## config.mk

```make
export PLATFORM = asap7
export DESIGN_NAME = serial_adder_flat
export DESIGN_NICKNAME = d
export VERILOG_FILES = /design/src/rtl/serial_adder_if.sv /design/src/rtl/serial_adder.sv /design/src/flat_wrapper.sv
export SDC_FILE = /design/constraint.sdc
export NUM_CORES = 1
export LEC_CHECK = 0
export BUFFER_PORTS_ARGS = -buffer_cell BUFx2_ASAP7_75t_R
export CAP_MARGIN = 20
export CELL_PAD_IN_SITES_DETAIL_PLACEMENT = 2
export CELL_PAD_IN_SITES_GLOBAL_PLACEMENT = 2
export CORE_MARGIN = 1.2
export CORE_UTILIZATION = 39
export CORNER = TC
export CTS_CLUSTER_SIZE = 14
export DETAILED_ROUTE_END_ITERATION = 12
export PLACE_DENSITY = 0.9
export RECOVER_POWER = 50
export REMOVE_ABC_BUFFERS = 1
export SYNTH_ARGS = -nofsm -noshare
export SYNTH_HDL_FRONTEND = slang
export SYNTH_HIERARCHICAL = 1
export SYNTH_MINIMUM_KEEP_SIZE = 0
export SYNTH_SLANG_ARGS = --single-unit
```

## constraint.sdc

```tcl
# times in ps, capacitances in fF
create_clock -name clk_in -period 235 [get_ports clk_in]
set_input_delay 11.75 -clock clk_in [delete_from_list [all_inputs] [get_ports clk_in]]
set_output_delay 11.75 -clock clk_in [all_outputs]
set_load 2 [all_outputs]
```

## src/rtl/serial_adder_if.sv

```systemverilog
// rtl/serial_adder_if.sv - request/result bundle between a client and serial_adder
//
// Purpose: groups the start/operand request and the busy/done/result response
//          of one bit-serial adder into a single port.
// Signals:
//   start_in   client -> adder  request to sample operands and begin an addition
//   a_in       client -> adder  operand A (WIDTH bits)
//   b_in       client -> adder  operand B (WIDTH bits)
//   c_in       client -> adder  carry-in
//   busy_out   adder -> client  addition in progress
//   done_out   adder -> client  one-cycle pulse, result just updated
//   sum_out    adder -> client  sum of last completed addition (WIDTH bits)
//   carry_out  adder -> client  carry-out of last completed addition
interface serial_adder_if #(
    parameter int WIDTH = 8
);
    logic             start_in;
    logic [WIDTH-1:0] a_in;
    logic [WIDTH-1:0] b_in;
    logic             c_in;
    logic             busy_out;
    logic             done_out;
    logic [WIDTH-1:0] sum_out;
    logic             carry_out;

    modport master (
        output start_in, a_in, b_in, c_in,
        input  busy_out, done_out, sum_out, carry_out
    );

    modport slave (
        input  start_in, a_in, b_in, c_in,
        output busy_out, done_out, sum_out, carry_out
    );
endinterface

```

## src/rtl/serial_adder.sv

```systemverilog
// rtl/serial_adder.sv - bit-serial WIDTH-bit adder, one bit per clock, LSB first
//
// Purpose: adds two WIDTH-bit operands plus carry-in with a single full adder,
//          reusing it once per clock and keeping the carry in a flip-flop.
// Ports:
//   clk_in    clock, all state updates on the rising edge
//   rst_n_in  asynchronous active-low reset
//   bus       serial_adder_if.slave: start/operands in, busy/done/sum/carry out

module full_adder (
    input  logic a_in,
    input  logic b_in,
    input  logic c_in,
    output logic sum_out,
    output logic carry_out
);
    assign sum_out   = a_in ^ b_in ^ c_in;
    assign carry_out = (a_in & b_in) | (a_in & c_in) | (b_in & c_in);
endmodule

module serial_adder #(
    parameter int WIDTH = 8
) (
    input  logic            clk_in,
    input  logic            rst_n_in,
    serial_adder_if.slave   bus
);
    localparam int CW = $clog2(WIDTH);

    typedef enum logic [1:0] {
        S_IDLE  = 2'd0,
        S_SHIFT = 2'd1,
        S_DONE  = 2'd2
    } state_t;

    state_t           state_q, state_d;
    logic [WIDTH-1:0] a_q, a_d;
    logic [WIDTH-1:0] b_q, b_d;
    logic [WIDTH-1:0] acc_q, acc_d;
    logic [WIDTH-1:0] sum_q, sum_d;
    logic             carry_q, carry_d;
    logic             cout_q, cout_d;
    logic [CW-1:0]    cnt_q, cnt_d;

    logic fa_sum;
    logic fa_carry;
    logic load;
    logic last_bit;

    full_adder u_fa (
        .a_in      (a_q[0]),
        .b_in      (b_q[0]),
        .c_in      (carry_q),
        .sum_out   (fa_sum),
        .carry_out (fa_carry)
    );

    // A new request is only honoured outside SHIFT; start while busy is dropped.
    assign load     = bus.start_in && (state_q != S_SHIFT);
    assign last_bit = (state_q == S_SHIFT) && (cnt_q == CW'(WIDTH - 1));

    // State register
    always_ff @(posedge clk_in or negedge rst_n_in) begin
        if (!rst_n_in) begin
            state_q <= S_IDLE;
        end else begin
            state_q <= state_d;
        end
    end

    // Next-state logic
    always_comb begin
        state_d = state_q;
        case (state_q)
            S_IDLE:  if (bus.start_in) state_d = S_SHIFT;
            S_SHIFT: if (last_bit)     state_d = S_DONE;
            S_DONE:  state_d = bus.start_in ? S_SHIFT : S_IDLE;
            default: state_d = S_IDLE;
        endcase
    end

    // Outputs decoded from the registered state, so they are glitch-free.
    always_comb begin
        bus.busy_out  = (state_q == S_SHIFT);
        bus.done_out  = (state_q == S_DONE);
        bus.sum_out   = sum_q;
        bus.carry_out = cout_q;
    end

    // Datapath next-state
    always_comb begin
        a_d     = a_q;
        b_d     = b_q;
        acc_d   = acc_q;
        carry_d = carry_q;
        cnt_d   = cnt_q;
        sum_d   = sum_q;
        cout_d  = cout_q;
        if (load) begin
            a_d     = bus.a_in;
            b_d     = bus.b_in;
            carry_d = bus.c_in;
            cnt_d   = '0;
        end else if (state_q == S_SHIFT) begin
            a_d     = {1'b0, a_q[WIDTH-1:1]};
            b_d     = {1'b0, b_q[WIDTH-1:1]};
            // Sum bits enter at the MSB; after WIDTH shifts bit 0 lands at LSB.
            acc_d   = {fa_sum, acc_q[WIDTH-1:1]};
            carry_d = fa_carry;
            cnt_d   = cnt_q + CW'(1);
            if (last_bit) begin
                sum_d  = {fa_sum, acc_q[WIDTH-1:1]};
                cout_d = fa_carry;
            end
        end
    end

    always_ff @(posedge clk_in or negedge rst_n_in) begin
        if (!rst_n_in) begin
            a_q     <= '0;
            b_q     <= '0;
            acc_q   <= '0;
            carry_q <= 1'b0;
            cnt_q   <= '0;
            sum_q   <= '0;
            cout_q  <= 1'b0;
        end else begin
            a_q     <= a_d;
            b_q     <= b_d;
            acc_q   <= acc_d;
            carry_q <= carry_d;
            cnt_q   <= cnt_d;
            sum_q   <= sum_d;
            cout_q  <= cout_d;
        end
    end
endmodule

```

## src/flat_wrapper.sv

```systemverilog
// flat-port wrapper written by rule: the top's interface ports become plain ports
module serial_adder_flat 
#(
    parameter int WIDTH = 8
)
  (clk_in, rst_n_in, bus_start_in, bus_a_in, bus_b_in, bus_c_in, bus_busy_out, bus_done_out, bus_sum_out, bus_carry_out);
  serial_adder_if #(.WIDTH(WIDTH)) bus_i ();
  input  logic clk_in;
  input  logic rst_n_in;
  input wire logic [$bits(bus_i.start_in)-1:0] bus_start_in;
  input wire logic [$bits(bus_i.a_in)-1:0] bus_a_in;
  input wire logic [$bits(bus_i.b_in)-1:0] bus_b_in;
  input wire logic [$bits(bus_i.c_in)-1:0] bus_c_in;
  output wire logic [$bits(bus_i.busy_out)-1:0] bus_busy_out;
  output wire logic [$bits(bus_i.done_out)-1:0] bus_done_out;
  output wire logic [$bits(bus_i.sum_out)-1:0] bus_sum_out;
  output wire logic [$bits(bus_i.carry_out)-1:0] bus_carry_out;
  assign bus_i.start_in = bus_start_in;
  assign bus_i.a_in = bus_a_in;
  assign bus_i.b_in = bus_b_in;
  assign bus_i.c_in = bus_c_in;
  assign bus_busy_out = bus_i.busy_out;
  assign bus_done_out = bus_i.done_out;
  assign bus_sum_out = bus_i.sum_out;
  assign bus_carry_out = bus_i.carry_out;
  serial_adder #(.WIDTH(WIDTH)) u_core (.clk_in(clk_in), .rst_n_in(rst_n_in), .bus(bus_i));
endmodule
```

## asap7_excerpts/config.mk

```make
# Excerpt of asap7/config.mk
# The design's config.mk overrides what is set with ?=.
export DONT_USE_CELLS          = *x1p*_ASAP7* *xp*_ASAP7*
export DONT_USE_CELLS          += SDF* ICG*
export PLACE_DENSITY ?= 0.60
export MIN_ROUTING_LAYER       ?= M2
export MIN_CLK_ROUTING_LAYER   ?= M4
export MAX_ROUTING_LAYER       ?= M7
```

## asap7_excerpts/tech.lef

```lef
# Excerpt of asap7/lef/asap7_tech_1x_201209.lef
LAYER M2
  TYPE ROUTING ;
  DIRECTION HORIZONTAL ;
  WIDTH 0.018 ;
  PITCH 0.045 0.036 ;
END M2
LAYER M3
  TYPE ROUTING ;
  DIRECTION VERTICAL ;
  PITCH 0.036 ;
  WIDTH 0.018 ;
END M3
LAYER M4
  TYPE ROUTING ;
  DIRECTION HORIZONTAL ;
  PITCH 0.048 ;
  WIDTH 0.024 ;
END M4
LAYER M5
  TYPE ROUTING ;
  DIRECTION VERTICAL ;
  PITCH 0.048 ;
  WIDTH 0.024 ;
END M5
LAYER M6
  TYPE ROUTING ;
  DIRECTION HORIZONTAL ;
  PITCH 0.064 ;
  WIDTH 0.032 ;
END M6
LAYER M7
  TYPE ROUTING ;
  DIRECTION VERTICAL ;
  PITCH 0.064 ;
  WIDTH 0.032 ;
  TYPE ROUTING ;
  DIRECTION VERTICAL ;
END M7
# Excerpt of asap7/lef/asap7sc7p5t_28_R_1x_220121a.lef
SITE asap7sc7p5t
  CLASS CORE ;
  SIZE 0.054 BY 0.270 ;
END asap7sc7p5t
```

## asap7_excerpts/setRC.tcl

```tcl
# Excerpt of asap7/setRC.tcl
# Resistance in kohm and capacitance in fF, per um of wire. Final timing uses extracted values instead.
set_layer_rc -layer M2 -resistance 4.62311E-02 -capacitance 1.84542E-01
set_layer_rc -layer M3 -resistance 3.63251E-02 -capacitance 1.53955E-01
set_layer_rc -layer M4 -resistance 2.03083E-02 -capacitance 1.89434E-01
set_layer_rc -layer M5 -resistance 1.93005E-02 -capacitance 1.71593E-01
set_layer_rc -layer M6 -resistance 1.18619E-02 -capacitance 1.76146E-01
set_layer_rc -layer M7 -resistance 1.25311E-02 -capacitance 1.47030E-01
set_wire_rc -signal -resistance 3.23151E-02 -capacitance 1.73323E-01
set_wire_rc -clock -resistance 5.13971E-02 -capacitance 1.44549E-01
```

## asap7_excerpts/cells.lib

```liberty
/* Excerpt of the cell library that the flow read, with its values unchanged. Cells: for some kinds
   of gate, the type with the most total area after synthesis of run 1. Some cells of the worst
   setup path after layout of run 1 are included. Delay tables are given for some arcs of that path,
   cut to the rows and columns near its slews and loads. Where several tables fit an arc's edges,
   the slowest sets its delay; tables that set no delay on this path are left out. All files have
   the units and conditions of the first. Everything else is left out. */
/* asap7/lib/NLDM/asap7sc7p5t_AO_RVT_TT_nldm_211120.lib.gz */
library (asap7sc7p5t_AO_RVT_TT_nldm_211120) {
  delay_model : table_lookup;
  capacitive_load_unit (1,ff);
  leakage_power_unit : "1pW";
  time_unit : "1ps";
  voltage_unit : "1V";
  nom_temperature : 25;
  nom_voltage : 0.7;
  operating_conditions (PVT_0P7V_25C) {
    process : 1;
    temperature : 25;
    voltage : 0.7;
  }
  lu_table_template (delay_template_7x7_x1) {
    variable_1 : input_net_transition;
    variable_2 : total_output_net_capacitance;
  }
  cell (AO21x2_ASAP7_75t_R) {
    area : 0.10206;
    pin (Y) {
      direction : output;
      function : "(A1 * A2) + (B)";
      timing () {
        related_pin : "B";
        timing_sense : positive_unate;
        timing_type : combinational;
        when : "(!A1 * A2)";
        cell_rise (delay_template_7x7_x1) {
          index_1 ("5, 10, 20, 40");
          index_2 ("1.44, 2.88");
          values ( \
            "15.6328, 18.9114", \
            "17.4474, 20.7418", \
            "20.6927, 23.9607", \
            "25.7721, 29.0122" \
          );
        }
      }
    }
    pin (A1) {
      direction : input;
      capacitance : 0.556339;
      rise_capacitance : 0.556339;
      fall_capacitance : 0.548766;
    }
    pin (A2) {
      direction : input;
      capacitance : 0.5718;
      rise_capacitance : 0.5718;
      fall_capacitance : 0.571398;
    }
    pin (B) {
      direction : input;
      capacitance : 0.572446;
      rise_capacitance : 0.565206;
      fall_capacitance : 0.572446;
    }
  }
  cell (AO221x1_ASAP7_75t_R) {
    area : 0.1458;
    leakage_power () {
      value : 116.07;
    }
    pin (Y) {
      direction : output;
      function : "(A1 * A2) + (B1 * B2) + (C)";
    }
    pin (A1) {
      direction : input;
      capacitance : 0.47191;
      rise_capacitance : 0.464921;
      fall_capacitance : 0.47191;
    }
    pin (A2) {
      direction : input;
      capacitance : 0.437606;
      rise_capacitance : 0.435392;
      fall_capacitance : 0.437606;
    }
    pin (B1) {
      direction : input;
      capacitance : 0.517836;
      rise_capacitance : 0.517645;
      fall_capacitance : 0.517836;
    }
    pin (B2) {
      direction : input;
      capacitance : 0.484954;
      rise_capacitance : 0.484954;
      fall_capacitance : 0.479405;
    }
    pin (C) {
      direction : input;
      capacitance : 0.481658;
      rise_capacitance : 0.475252;
      fall_capacitance : 0.481658;
    }
  }
}
/* asap7/lib/NLDM/asap7sc7p5t_INVBUF_RVT_TT_nldm_220122.lib.gz */
library (asap7sc7p5t_INVBUF_RVT_TT_nldm_211120) {
  lu_table_template (delay_template_7x7_x1) {
    variable_1 : input_net_transition;
    variable_2 : total_output_net_capacitance;
  }
  cell (INVx1_ASAP7_75t_R) {
    area : 0.04374;
    leakage_power () {
      value : 51.1588;
    }
    pin (Y) {
      direction : output;
      function : "!A";
      timing () {
        related_pin : "A";
        timing_sense : negative_unate;
        timing_type : combinational;
        cell_rise (delay_template_7x7_x1) {
          index_1 ("20, 40");
          index_2 ("0.72, 1.44, 2.88");
          values ( \
            "11.5932, 15.2686, 21.1646", \
            "15.6899, 20.6986, 28.2361" \
          );
        }
      }
    }
    pin (A) {
      direction : input;
      capacitance : 0.619928;
      rise_capacitance : 0.619928;
      fall_capacitance : 0.619647;
    }
  }
  cell (INVx3_ASAP7_75t_R) {
    area : 0.0729;
    pin (Y) {
      direction : output;
      function : "!A";
      timing () {
        related_pin : "A";
        timing_sense : negative_unate;
        timing_type : combinational;
        cell_rise (delay_template_7x7_x1) {
          index_1 ("40, 80");
          index_2 ("1.44, 2.88");
          values ( \
            "12.9711, 17.0825", \
            "17.4145, 23.0968" \
          );
        }
      }
    }
    pin (A) {
      direction : input;
      capacitance : 1.76686;
      rise_capacitance : 1.76574;
      fall_capacitance : 1.76686;
    }
  }
}
/* asap7/lib/NLDM/asap7sc7p5t_OA_RVT_TT_nldm_211120.lib.gz */
library (asap7sc7p5t_OA_RVT_TT_nldm_211120) {
  cell (OA21x2_ASAP7_75t_R) {
    area : 0.10206;
    leakage_power () {
      value : 177.822;
    }
    pin (Y) {
      direction : output;
      function : "(A1 * B) + (A2 * B)";
    }
    pin (A1) {
      direction : input;
      capacitance : 0.554684;
      rise_capacitance : 0.547145;
      fall_capacitance : 0.554684;
    }
    pin (A2) {
      direction : input;
      capacitance : 0.584891;
      rise_capacitance : 0.583924;
      fall_capacitance : 0.584891;
    }
    pin (B) {
      direction : input;
      capacitance : 0.572654;
      rise_capacitance : 0.572654;
      fall_capacitance : 0.565111;
    }
  }
}
/* asap7/lib/NLDM/asap7sc7p5t_SEQ_RVT_TT_nldm_220123.lib */
library (asap7sc7p5t_SEQ_RVT_TT_nldm_220123) {
  lu_table_template (delay_template_7x7) {
    variable_1 : input_net_transition;
    variable_2 : total_output_net_capacitance;
  }
  cell (DFFASRHQNx1_ASAP7_75t_R) {
    area : 0.37908;
    leakage_power () {
      value : 288.555;
    }
    pin (QN) {
      direction : output;
      function : "IQN";
      timing () {
        related_pin : "CLK";
        timing_sense : non_unate;
        timing_type : rising_edge;
        cell_fall (delay_template_7x7) {
          index_1 ("20, 40");
          index_2 ("1.44, 2.88");
          values ( \
            "63.2169, 72.3062", \
            "68.8819, 77.9739" \
          );
        }
      }
    }
    pin (CLK) {
      direction : input;
      capacitance : 0.462899;
      rise_capacitance : 0.462899;
      fall_capacitance : 0.461096;
    }
    pin (D) {
      direction : input;
      capacitance : 0.561679;
      rise_capacitance : 0.561679;
      fall_capacitance : 0.558755;
    }
    pin (RESETN) {
      direction : input;
      capacitance : 0.73979;
      rise_capacitance : 0.73979;
      fall_capacitance : 0.737324;
    }
    pin (SETN) {
      direction : input;
      capacitance : 1.07945;
      rise_capacitance : 1.07724;
      fall_capacitance : 1.07945;
    }
    ff (IQN,IQNN) {
      clear : "!SETN";
      clocked_on : "CLK";
      next_state : "!D";
      preset : "!RESETN";
    }
  }
}
/* asap7/lib/NLDM/asap7sc7p5t_SIMPLE_RVT_TT_nldm_211120.lib.gz */
library (asap7sc7p5t_SIMPLE_RVT_TT_nldm_211120) {
  lu_table_template (delay_template_7x7_x1) {
    variable_1 : input_net_transition;
    variable_2 : total_output_net_capacitance;
  }
  cell (AND4x1_ASAP7_75t_R) {
    area : 0.10206;
    pin (Y) {
      direction : output;
      function : "(A * B * C * D)";
      timing () {
        related_pin : "C";
        timing_sense : positive_unate;
        timing_type : combinational;
        cell_rise (delay_template_7x7_x1) {
          index_1 ("5, 10, 20, 40");
          index_2 ("0.72, 1.44");
          values ( \
            "29.1227, 33.2844", \
            "30.149, 34.2981", \
            "31.9729, 36.1195", \
            "35.315, 39.5005" \
          );
        }
      }
    }
    pin (A) {
      direction : input;
      capacitance : 0.59462;
      rise_capacitance : 0.593463;
      fall_capacitance : 0.59462;
    }
    pin (B) {
      direction : input;
      capacitance : 0.552521;
      rise_capacitance : 0.552521;
      fall_capacitance : 0.541169;
    }
    pin (C) {
      direction : input;
      capacitance : 0.549304;
      rise_capacitance : 0.549304;
      fall_capacitance : 0.53609;
    }
    pin (D) {
      direction : input;
      capacitance : 0.567779;
      rise_capacitance : 0.567779;
      fall_capacitance : 0.554802;
    }
  }
  cell (FAx1_ASAP7_75t_R) {
    area : 0.20412;
    pin (CON) {
      direction : output;
      function : "(!A * !B) + (!A * !CI) + (!B * !CI)";
    }
    pin (SN) {
      direction : output;
      function : "(A * B * !CI) + (A * !B * CI) + (!A * B * CI) + (!A * !B * !CI)";
      timing () {
        related_pin : "CI";
        timing_sense : non_unate;
        timing_type : combinational;
        cell_fall (delay_template_7x7_x1) {
          index_1 ("20, 40");
          index_2 ("0.72, 1.44, 2.88, 5.76");
          values ( \
            "40.9192, 54.6979, 82.2491, 136.04", \
            "47.3049, 60.9557, 88.4718, 142.082" \
          );
        }
      }
    }
    pin (A) {
      direction : input;
      capacitance : 1.82696;
      rise_capacitance : 1.82329;
      fall_capacitance : 1.82696;
    }
    pin (B) {
      direction : input;
      capacitance : 1.99671;
      rise_capacitance : 1.99586;
      fall_capacitance : 1.99671;
    }
    pin (CI) {
      direction : input;
      capacitance : 1.49446;
      rise_capacitance : 1.4923;
      fall_capacitance : 1.49446;
    }
  }
  cell (NOR2x1_ASAP7_75t_R) {
    area : 0.08748;
    leakage_power () {
      value : 82.0628;
    }
    pin (Y) {
      direction : output;
      function : "(!A * !B)";
    }
    pin (A) {
      direction : input;
      capacitance : 1.00136;
      rise_capacitance : 0.963743;
      fall_capacitance : 1.00136;
    }
    pin (B) {
      direction : input;
      capacitance : 1.01718;
      rise_capacitance : 1.01718;
      fall_capacitance : 1.01471;
    }
  }
}
```

* Cells and area after synthesis of run 1, for the excerpt's cell types
Instances and area:
- DFFASRHQNx1 | count 38, total area 14.405 um^2
- AO221x1 | count 15, total area 2.187 um^2
- OA21x2 | count 16, total area 1.633 um^2
- INVx1 | count 33, total area 1.443 um^2
- NOR2x1 | count 16, total area 1.400 um^2
- AND4x1 | count 9, total area 0.919 um^2
- AO21x2 | count 2, total area 0.204 um^2
- FAx1 | count 1, total area 0.204 um^2
- INVx3 | count 2, total area 0.146 um^2
- other types (16) | count 54, total area 5.701 um^2
- all cells | count 186, total area 28.241 um^2

* Slew, load and delay along the final worst setup path of run 1
Extracted parasitics: loads include the wires, and delays are computed at the effective capacitance, not at the whole load.
Launch: path type flip-flop to flip-flop, launch clock arrival 51.5 ps
Arcs:
- DFFASRHQNx1 | pins CLK to QN, edges rise to fall, input wire delay 0.0 ps, input transition 32.7 ps, fanout 2, output load 1.89 fF, arc delay 69.6 ps, output arrival 121.1 ps
- INVx1 | pins A to Y, edges fall to rise, input wire delay 0.1 ps, input transition 31.6 ps, fanout 1, output load 1.66 fF, arc delay 19.4 ps, output arrival 140.7 ps
- FAx1 | pins CI to SN, edges rise to fall, input wire delay 0.1 ps, input transition 22.8 ps, fanout 1, output load 1.88 fF, arc delay 63.6 ps, output arrival 204.4 ps
- INVx3 | pins A to Y, edges fall to rise, input wire delay 0.2 ps, input transition 60.0 ps, fanout 2, output load 1.36 fF, arc delay 14.9 ps, output arrival 219.4 ps
- AND4x1 | pins C to Y, edges rise to rise, input wire delay 0.1 ps, input transition 16.9 ps, fanout 1, output load 0.79 fF, arc delay 31.8 ps, output arrival 251.4 ps
- AO21x2 | pins B to Y, edges rise to rise, input wire delay 0.1 ps, input transition 15.7 ps, fanout 1, output load 0.64 fF, arc delay 17.5 ps, output arrival 268.9 ps
End of the path: arrival time 269.0 ps, data required time 274.6 ps, slack 5.7 ps

==> results of run 1 <==
==> power groups by stage <==
stage	clock network (uW)	logic [uW]	registers, uW
6_report	127	526	404
5_1_grt	134	554	411
4_1_cts	127	503	403
3_5_place_dp	0	489	410
3_3_place_gp	0	476	408
2_1_floorplan	0	353	417
==> flip-flops by register name, summed over array words and instances, names as in the netlist <==
| name | cells |
|---|---|
| u_core/a_q | 8 |
| u_core/b_q | 8 |
| u_core/bus.sum_out | 8 |
| u_core/acc_q | 7 |
| u_core/cnt_q | 3 |
| u_core/state_q | 2 |
| u_core/bus.carry_out | 1 |
| u_core/carry_q | 1 |
==> routing by layer <==
| layer | up-vias | GRT usage, % |
|---|---|---|
| M6 | 0 | 0 |
| M7 | - | 0 |
| M4 | 17 | 1.99 |
| M3 | 117 | 14.6 |
| M5 | 0 | 1.44 |
| M1 | 787 | - |
| M2 | 1240 | 13.8 |
==> cells in the mapped netlist (3+ instances only) <==
| cell | instances | area share, % |
|---|---|---|
| DFFASRHQNx1_ASAP7_75t_R | 38 | 51 |
| INVx1_ASAP7_75t_R | 33 | 5.1 |
| NOR2x1_ASAP7_75t_R | 16 | 5.0 |
| OA21x2_ASAP7_75t_R | 16 | 5.8 |
| AO221x1_ASAP7_75t_R | 15 | 7.7 |
| AOI21x1_ASAP7_75t_R | 13 | 5.4 |
| AND4x1_ASAP7_75t_R | 9 | 3.3 |
| AND3x1_ASAP7_75t_R | 8 | 2.5 |
| BUFx2_ASAP7_75t_R | 8 | 2.1 |
| BUFx3_ASAP7_75t_R | 4 | 1.2 |
| NAND2x1_ASAP7_75t_R | 3 | 0.93 |
| OA211x2_ASAP7_75t_R | 3 | 1.2 |
==> cell type report <==
type	count	area, sq um
repair buffers	68	5.38
well taps	60	1.75
tie cells	38	1.66
inverters	37	1.72
multi-input cells	97	11.0
fillers	477	31.4
clock buffers	8	0.889
flip-flops and latches	38	14.4
==> per-stage QoR <==
stage / setup TNS, ps / cell area [sq um]
finish: 0 / 36.8
global route: -1.31 / 36.8
CTS: 0 / 36.3
detailed placement: 0 / 33.8
global placement: 0 / 33.8
floorplan: -2554 / 28.8
==> worst min path at each step <==
| stage | slack, ps | depth (start not counted) | end | start |
|---|---|---|---|---|
| final | -5 | 2 | u_core/b_q[7] | rst_n_in |
| after global routing | -2 | 2 | u_core/b_q[6] | rst_n_in |
| after CTS | 0.1 | 2 | u_core/state_q[0] | bus_start_in |
| after detailed placement | 47 | 2 | u_core/b_q[7] | bus_b_in[7] |
| after global placement | 47 | 2 | u_core/a_q[7] | bus_a_in[7] |
| after floorplan | -9 | 0 | u_core/a_q[0] | rst_n_in |
==> repair_timing <==
item                                   in CTS  in global routing
endpoints found under the hold margin      55                  1
pin swaps                                   0                  1
resized for setup                           3                  1
setup endpoints to repair                   1                  2
hold buffers                               20                  1
setup buffers                               1                  5
==> cell families (layout without fill, tap and decap cells) <==
logic type      count (synthesis)  count (layout)  share of synthesized area (%)
compound gates                 56              56                           25.1
fa+ha+maj                       1               1                          0.723
flops                          38              38                           51.0
other cells                     1              38                          0.155
simple gates                   40              40                           13.1
buf+inv                        50             113                           9.86
==> critical path: stages, from the launching register on <==
cell                     delay (ps)
DFFASRHQNx1_ASAP7_75t_R          70
INVx1_ASAP7_75t_R                19
FAx1_ASAP7_75t_R                 64
INVx3_ASAP7_75t_R                15
AND4x1_ASAP7_75t_R               32
AO21x2_ASAP7_75t_R               17
==> results_dict.tcl, run 1 <==
set metrics [dict create \
    power_uw 1060 \
    global_route_usage_sum_pct 6.62 \
    pint_uw 665 \
    ctsHtreeMaxLevel 2 \
    area_added_between_synthesis_and_finish_pct 30.4 \
    worst_clock_skew_ps 5.83 \
    layout_common_cells "56 x BUFx2_ASAP7_75t_R, 38 x DFFASRHQNx1_ASAP7_75t_R, 38 x TIEHIx1_ASAP7_75t_R" \
    detail_route.first_pass.iterations 4 \
    slew_violations 0 \
    place_worst_setup_slack_ps 3.28 \
    num_antenna_cells 0 \
    rsz_0062_raised_after_global_routing "yes" \
    placement.io_buffers 30 \
    grt_start_max_net_pins 39 \
    post_synth_instance_area_sq_um 28.2 \
    post_synthesis_sequential_area_ratio_pct 51.0 \
    vias_in_the_first_global_route 2096 \
    clock_latency_of_the_later_clocked_register_in_the_worst_skew_pair_ps 54 \
    hold_path.class "in -> async" \
    cts-buffers-inserted 5 \
    maxCapViolations 0 \
    die-height_um 10.9 \
    share_seq_of_total_power_pct 38.2 \
    worst-endpoint-arrival_ps 269 \
    worst_setup_path_endpoint "u_core/bus.sum_out[7]" \
    crit_path_start_kind "flop" \
    sw_pwr_uw 393 \
    hold_viol 5 \
    ff2ff_setup_slack_ps 6 \
    ys_dominant_reg_cell "DFFASRHQNx1_ASAP7_75t_R" \
    worstMarginPinSlew_ps 183 \
    post_syn_instances 186 \
    synth.distinct_cells 25 \
    slew_headroom_pct 42.9 \
    crit_start "u_core/carry_q" \
    routedWlPerCell_um 1.95 \
    stdcell_count 346 \
    hold_ws_ps -5.40 \
    finalSetupViolCount 0 \
    switching_share_pct 37.1 \
    initial_utilization_pct 41.4 \
    violations "hold timing" \
    finalNetCount 306 \
    reg2regPathDepth 5 \
    drt-m2-wl_um 249 \
    place_inst 311 \
    cp_data_required_time_ps 275 \
    grt_overflow 0 \
    cts.sinks 38 \
    post_route_cells_drive_above_1_share_pct 37.4 \
    ys.warnings.count 34 \
    outcome "finished with violations" \
    synth_area_per_cell_sq_um 0.152 \
    total_drc_errors_in_the_routed_layout 0 \
    dpl.hpwl_um 416 \
    worst_setup_hold_path_clk_slew_ps 36 \
    path_class "reg -> reg" \
    tritoncts "done" \
    die_area_sq_um 119 \
    clock_root_buffer_master "BUFx2_ASAP7_75t_R" \
    die_width_um 10.9 \
    achievable-frequency_mhz 4360 \
    routed_via_density 6.25 \
    total_of_flip_flops_plus_latches_after_synthesis 38 \
    design.portCount 31 \
    highest-signal-layer "M5" \
    ys_async_sr_fraction_pct 100 \
    gp_routability_congestion 0.521 \
    fin_crit_ps 229 \
    global_route_wire_length_before_repair_um 1030 \
    rows 30 \
    post-route-util_pct 54.0 \
    totalWireLength_um 675 \
    power.leakage_uw 0.0229 \
    max-clock-path-buffers 2 \
    reg2reg_to "u_core/bus.sum_out[7]" \
    mostFrequentLayoutCell "BUFx2_ASAP7_75t_R" \
    setup_ws_ps 5.68 \
    route.m4.wl_um 50 \
    r2r_start "u_core/carry_q" \
    timing.critical_path.to_type "flop" \
    drt.antenna.violating_nets 0 \
    share_comb_of_total_power_pct 49.8 \
    design.core.area_sq_um 68.2 \
    detail_route.iter0.violations 60 \
    max-vdd-ir-drop_uv 5590 \
    crit_path_max_fanout 2 \
    num_vias 2161 \
    power.clock.fraction_pct 12.0 \
    wl_m3_um 361 \
    timing.final.crit_share_pct 97.6 \
    power_density_nw_per_um2 28700 \
]
No activity file was read; power rests on OpenSTA's default activity.
==> inputs of run 2 (changes only) <==
CORE_UTILIZATION = 23   (was 39)
CTS_CLUSTER_SIZE = 12   (was 14)
PLACE_DENSITY = 0.62   (was 0.9)
==> results_dict.tcl, run 2 (synthesis gave the netlist of run 1 again) <==
set metrics [dict create \
    outcome "finished, final reports clean" \
    grt_start_max_net_pins 39 \
    initial_utilization_pct 23.7 \
    hold_path.class "in -> async" \
    reg2regPathDepth 5 \
    mostFrequentLayoutCell "BUFx2_ASAP7_75t_R" \
    global_route_wire_length_before_repair_um 996 \
    finalSetupViolCount 0 \
    n_fill_cell 666 \
    power.leakage_uw 0.0224 \
    worst_clock_skew_ps 2.99 \
    fin_crit_ps 229 \
    r2r_start "u_core/a_q[0]" \
    global_route_usage_sum_pct 4.35 \
    worst_setup_hold_path_clk_slew_ps 25 \
    rows 40 \
    timing.final.crit_share_pct 97.5 \
    max-vdd-ir-drop_uv 6850 \
    achievable-frequency_mhz 4370 \
    hold_viol 0 \
    cts.sinks 38 \
    post_route_cells_drive_above_1_share_pct 36.7 \
    stdcell_count 363 \
    detail_route.first_pass.iterations 6 \
    maxCapViolations 0 \
    crit_path_max_fanout 2 \
    area_added_between_synthesis_and_finish_pct 31.4 \
    dpl.hpwl_um 414 \
    worst-endpoint-arrival_ps 273 \
    design.core.area_sq_um 119 \
    rsz_0062_raised_after_global_routing "no" \
    placement.io_buffers 30 \
    crit_path_start_kind "flop" \
    tritoncts "done" \
    die-height_um 13.5 \
    die_width_um 13.5 \
    drt.antenna.violating_nets 0 \
    timing.critical_path.to_type "flop" \
    cp_data_required_time_ps 279 \
    worstMarginPinSlew_ps 179 \
    detail_route.iter0.violations 67 \
    clock_latency_of_the_later_clocked_register_in_the_worst_skew_pair_ps 57 \
    grt_overflow 0 \
    path_class "reg -> reg" \
    die_area_sq_um 182 \
    hold_ws_ps 0.123 \
    num_vias 2045 \
    slew_violations 0 \
    gp_routability_congestion 0.499 \
    vias_in_the_first_global_route 2023 \
    total_drc_errors_in_the_routed_layout 0 \
    ff2ff_setup_slack_ps 6 \
    totalWireLength_um 616 \
    num_antenna_cells 0 \
    power_density_nw_per_um2 28100 \
    routedWlPerCell_um 1.70 \
    cts-buffers-inserted 5 \
    ctsHtreeMaxLevel 2 \
    place_worst_setup_slack_ps 6.66 \
    setup_ws_ps 5.96 \
    reg2reg_to "u_core/bus.sum_out[7]" \
    layout_common_cells "50 x BUFx2_ASAP7_75t_R, 38 x DFFASRHQNx1_ASAP7_75t_R, 38 x TIEHIx1_ASAP7_75t_R" \
    clock_root_buffer_master "BUFx4_ASAP7_75t_R" \
    max-clock-path-buffers 2 \
    slew_headroom_pct 44.1 \
    finalNetCount 303 \
    design.portCount 31 \
    worst_setup_path_endpoint "u_core/bus.sum_out[7]" \
    crit_start "u_core/a_q[0]" \
    routed_via_density 5.63 \
    power_uw 1040 \
    place_inst 334 \
]
## run 2: worst max-delay path, cell delays in order (launching register included)
cell,delay [ps]
DFFASRHQNx1_ASAP7_75t_R,67
INVx1_ASAP7_75t_R,20
FAx1_ASAP7_75t_R,65
INVx3_ASAP7_75t_R,15
AND4x1_ASAP7_75t_R,31
AO21x2_ASAP7_75t_R,17
## run 2: how the worst min path moves through the flow
stage / cells past startpoint / startpoint / to
floorplan: 0 / rst_n_in / u_core/a_q[0]
global placement: 2 / bus_a_in[7] / u_core/a_q[7]
detailed placement: 2 / bus_b_in[7] / u_core/b_q[7]
CTS: 2 / rst_n_in / u_core/bus.sum_out[0]
global route: 4 / bus_b_in[3] / u_core/b_q[3]
finish: 2 / rst_n_in / u_core/bus.sum_out[0]
## run 2: power breakdown
group	switching, uW	internal (uW)
clock network	69.9	72.5
logic	242	257
registers	69.3	333
total	381	662
## run 2: metal layers
layer,GRT usage (%),vias up,routed length (um)
M5,1.64,0,23
M6,0,0,0
M2,10.5,1165,278
M1,-,781,-
M4,1.57,23,33
M3,7.80,76,280
M7,0,-,0
## run 2: repair_timing
| action | CTS | global route |
|---|---|---|
| endpoints found under the setup margin | 1 | 1 |
| setup buffers | 1 | 0 |
| hold endpoints to repair | 55 | 0 |
| resized for setup | 0 | 1 |
| hold buffers | 20 | 0 |
| pin swaps | 0 | 0 |
## run 2: cell type report
| cell class | count | area [sq um] | share of cell area (%) |
|---|---|---|---|
| repair buffers | 65 | 4.96 | 13.4 |
| clock buffers | 7 | 0.889 | 2.40 |
| clock inverters | 1 | 0.0875 | 0.236 |
| well taps | 80 | 2.33 | 6.29 |
| flip-flops and latches | 38 | 14.4 | 38.8 |
| tie cells | 38 | 1.66 | 4.48 |
| multi-input cells | 97 | 11.1 | 29.8 |
| inverters | 37 | 1.71 | 4.60 |
## run 2: metrics by stage
step                cell area [sq um]  TNS, ps  utilization (%)
floorplan                        28.8    -2554                -
global placement                 34.5        0             29.0
detailed placement               34.5        0             29.0
CTS                              37.0        0             31.1
global route                     37.1        0             31.2
finish                           37.1        0             31.2
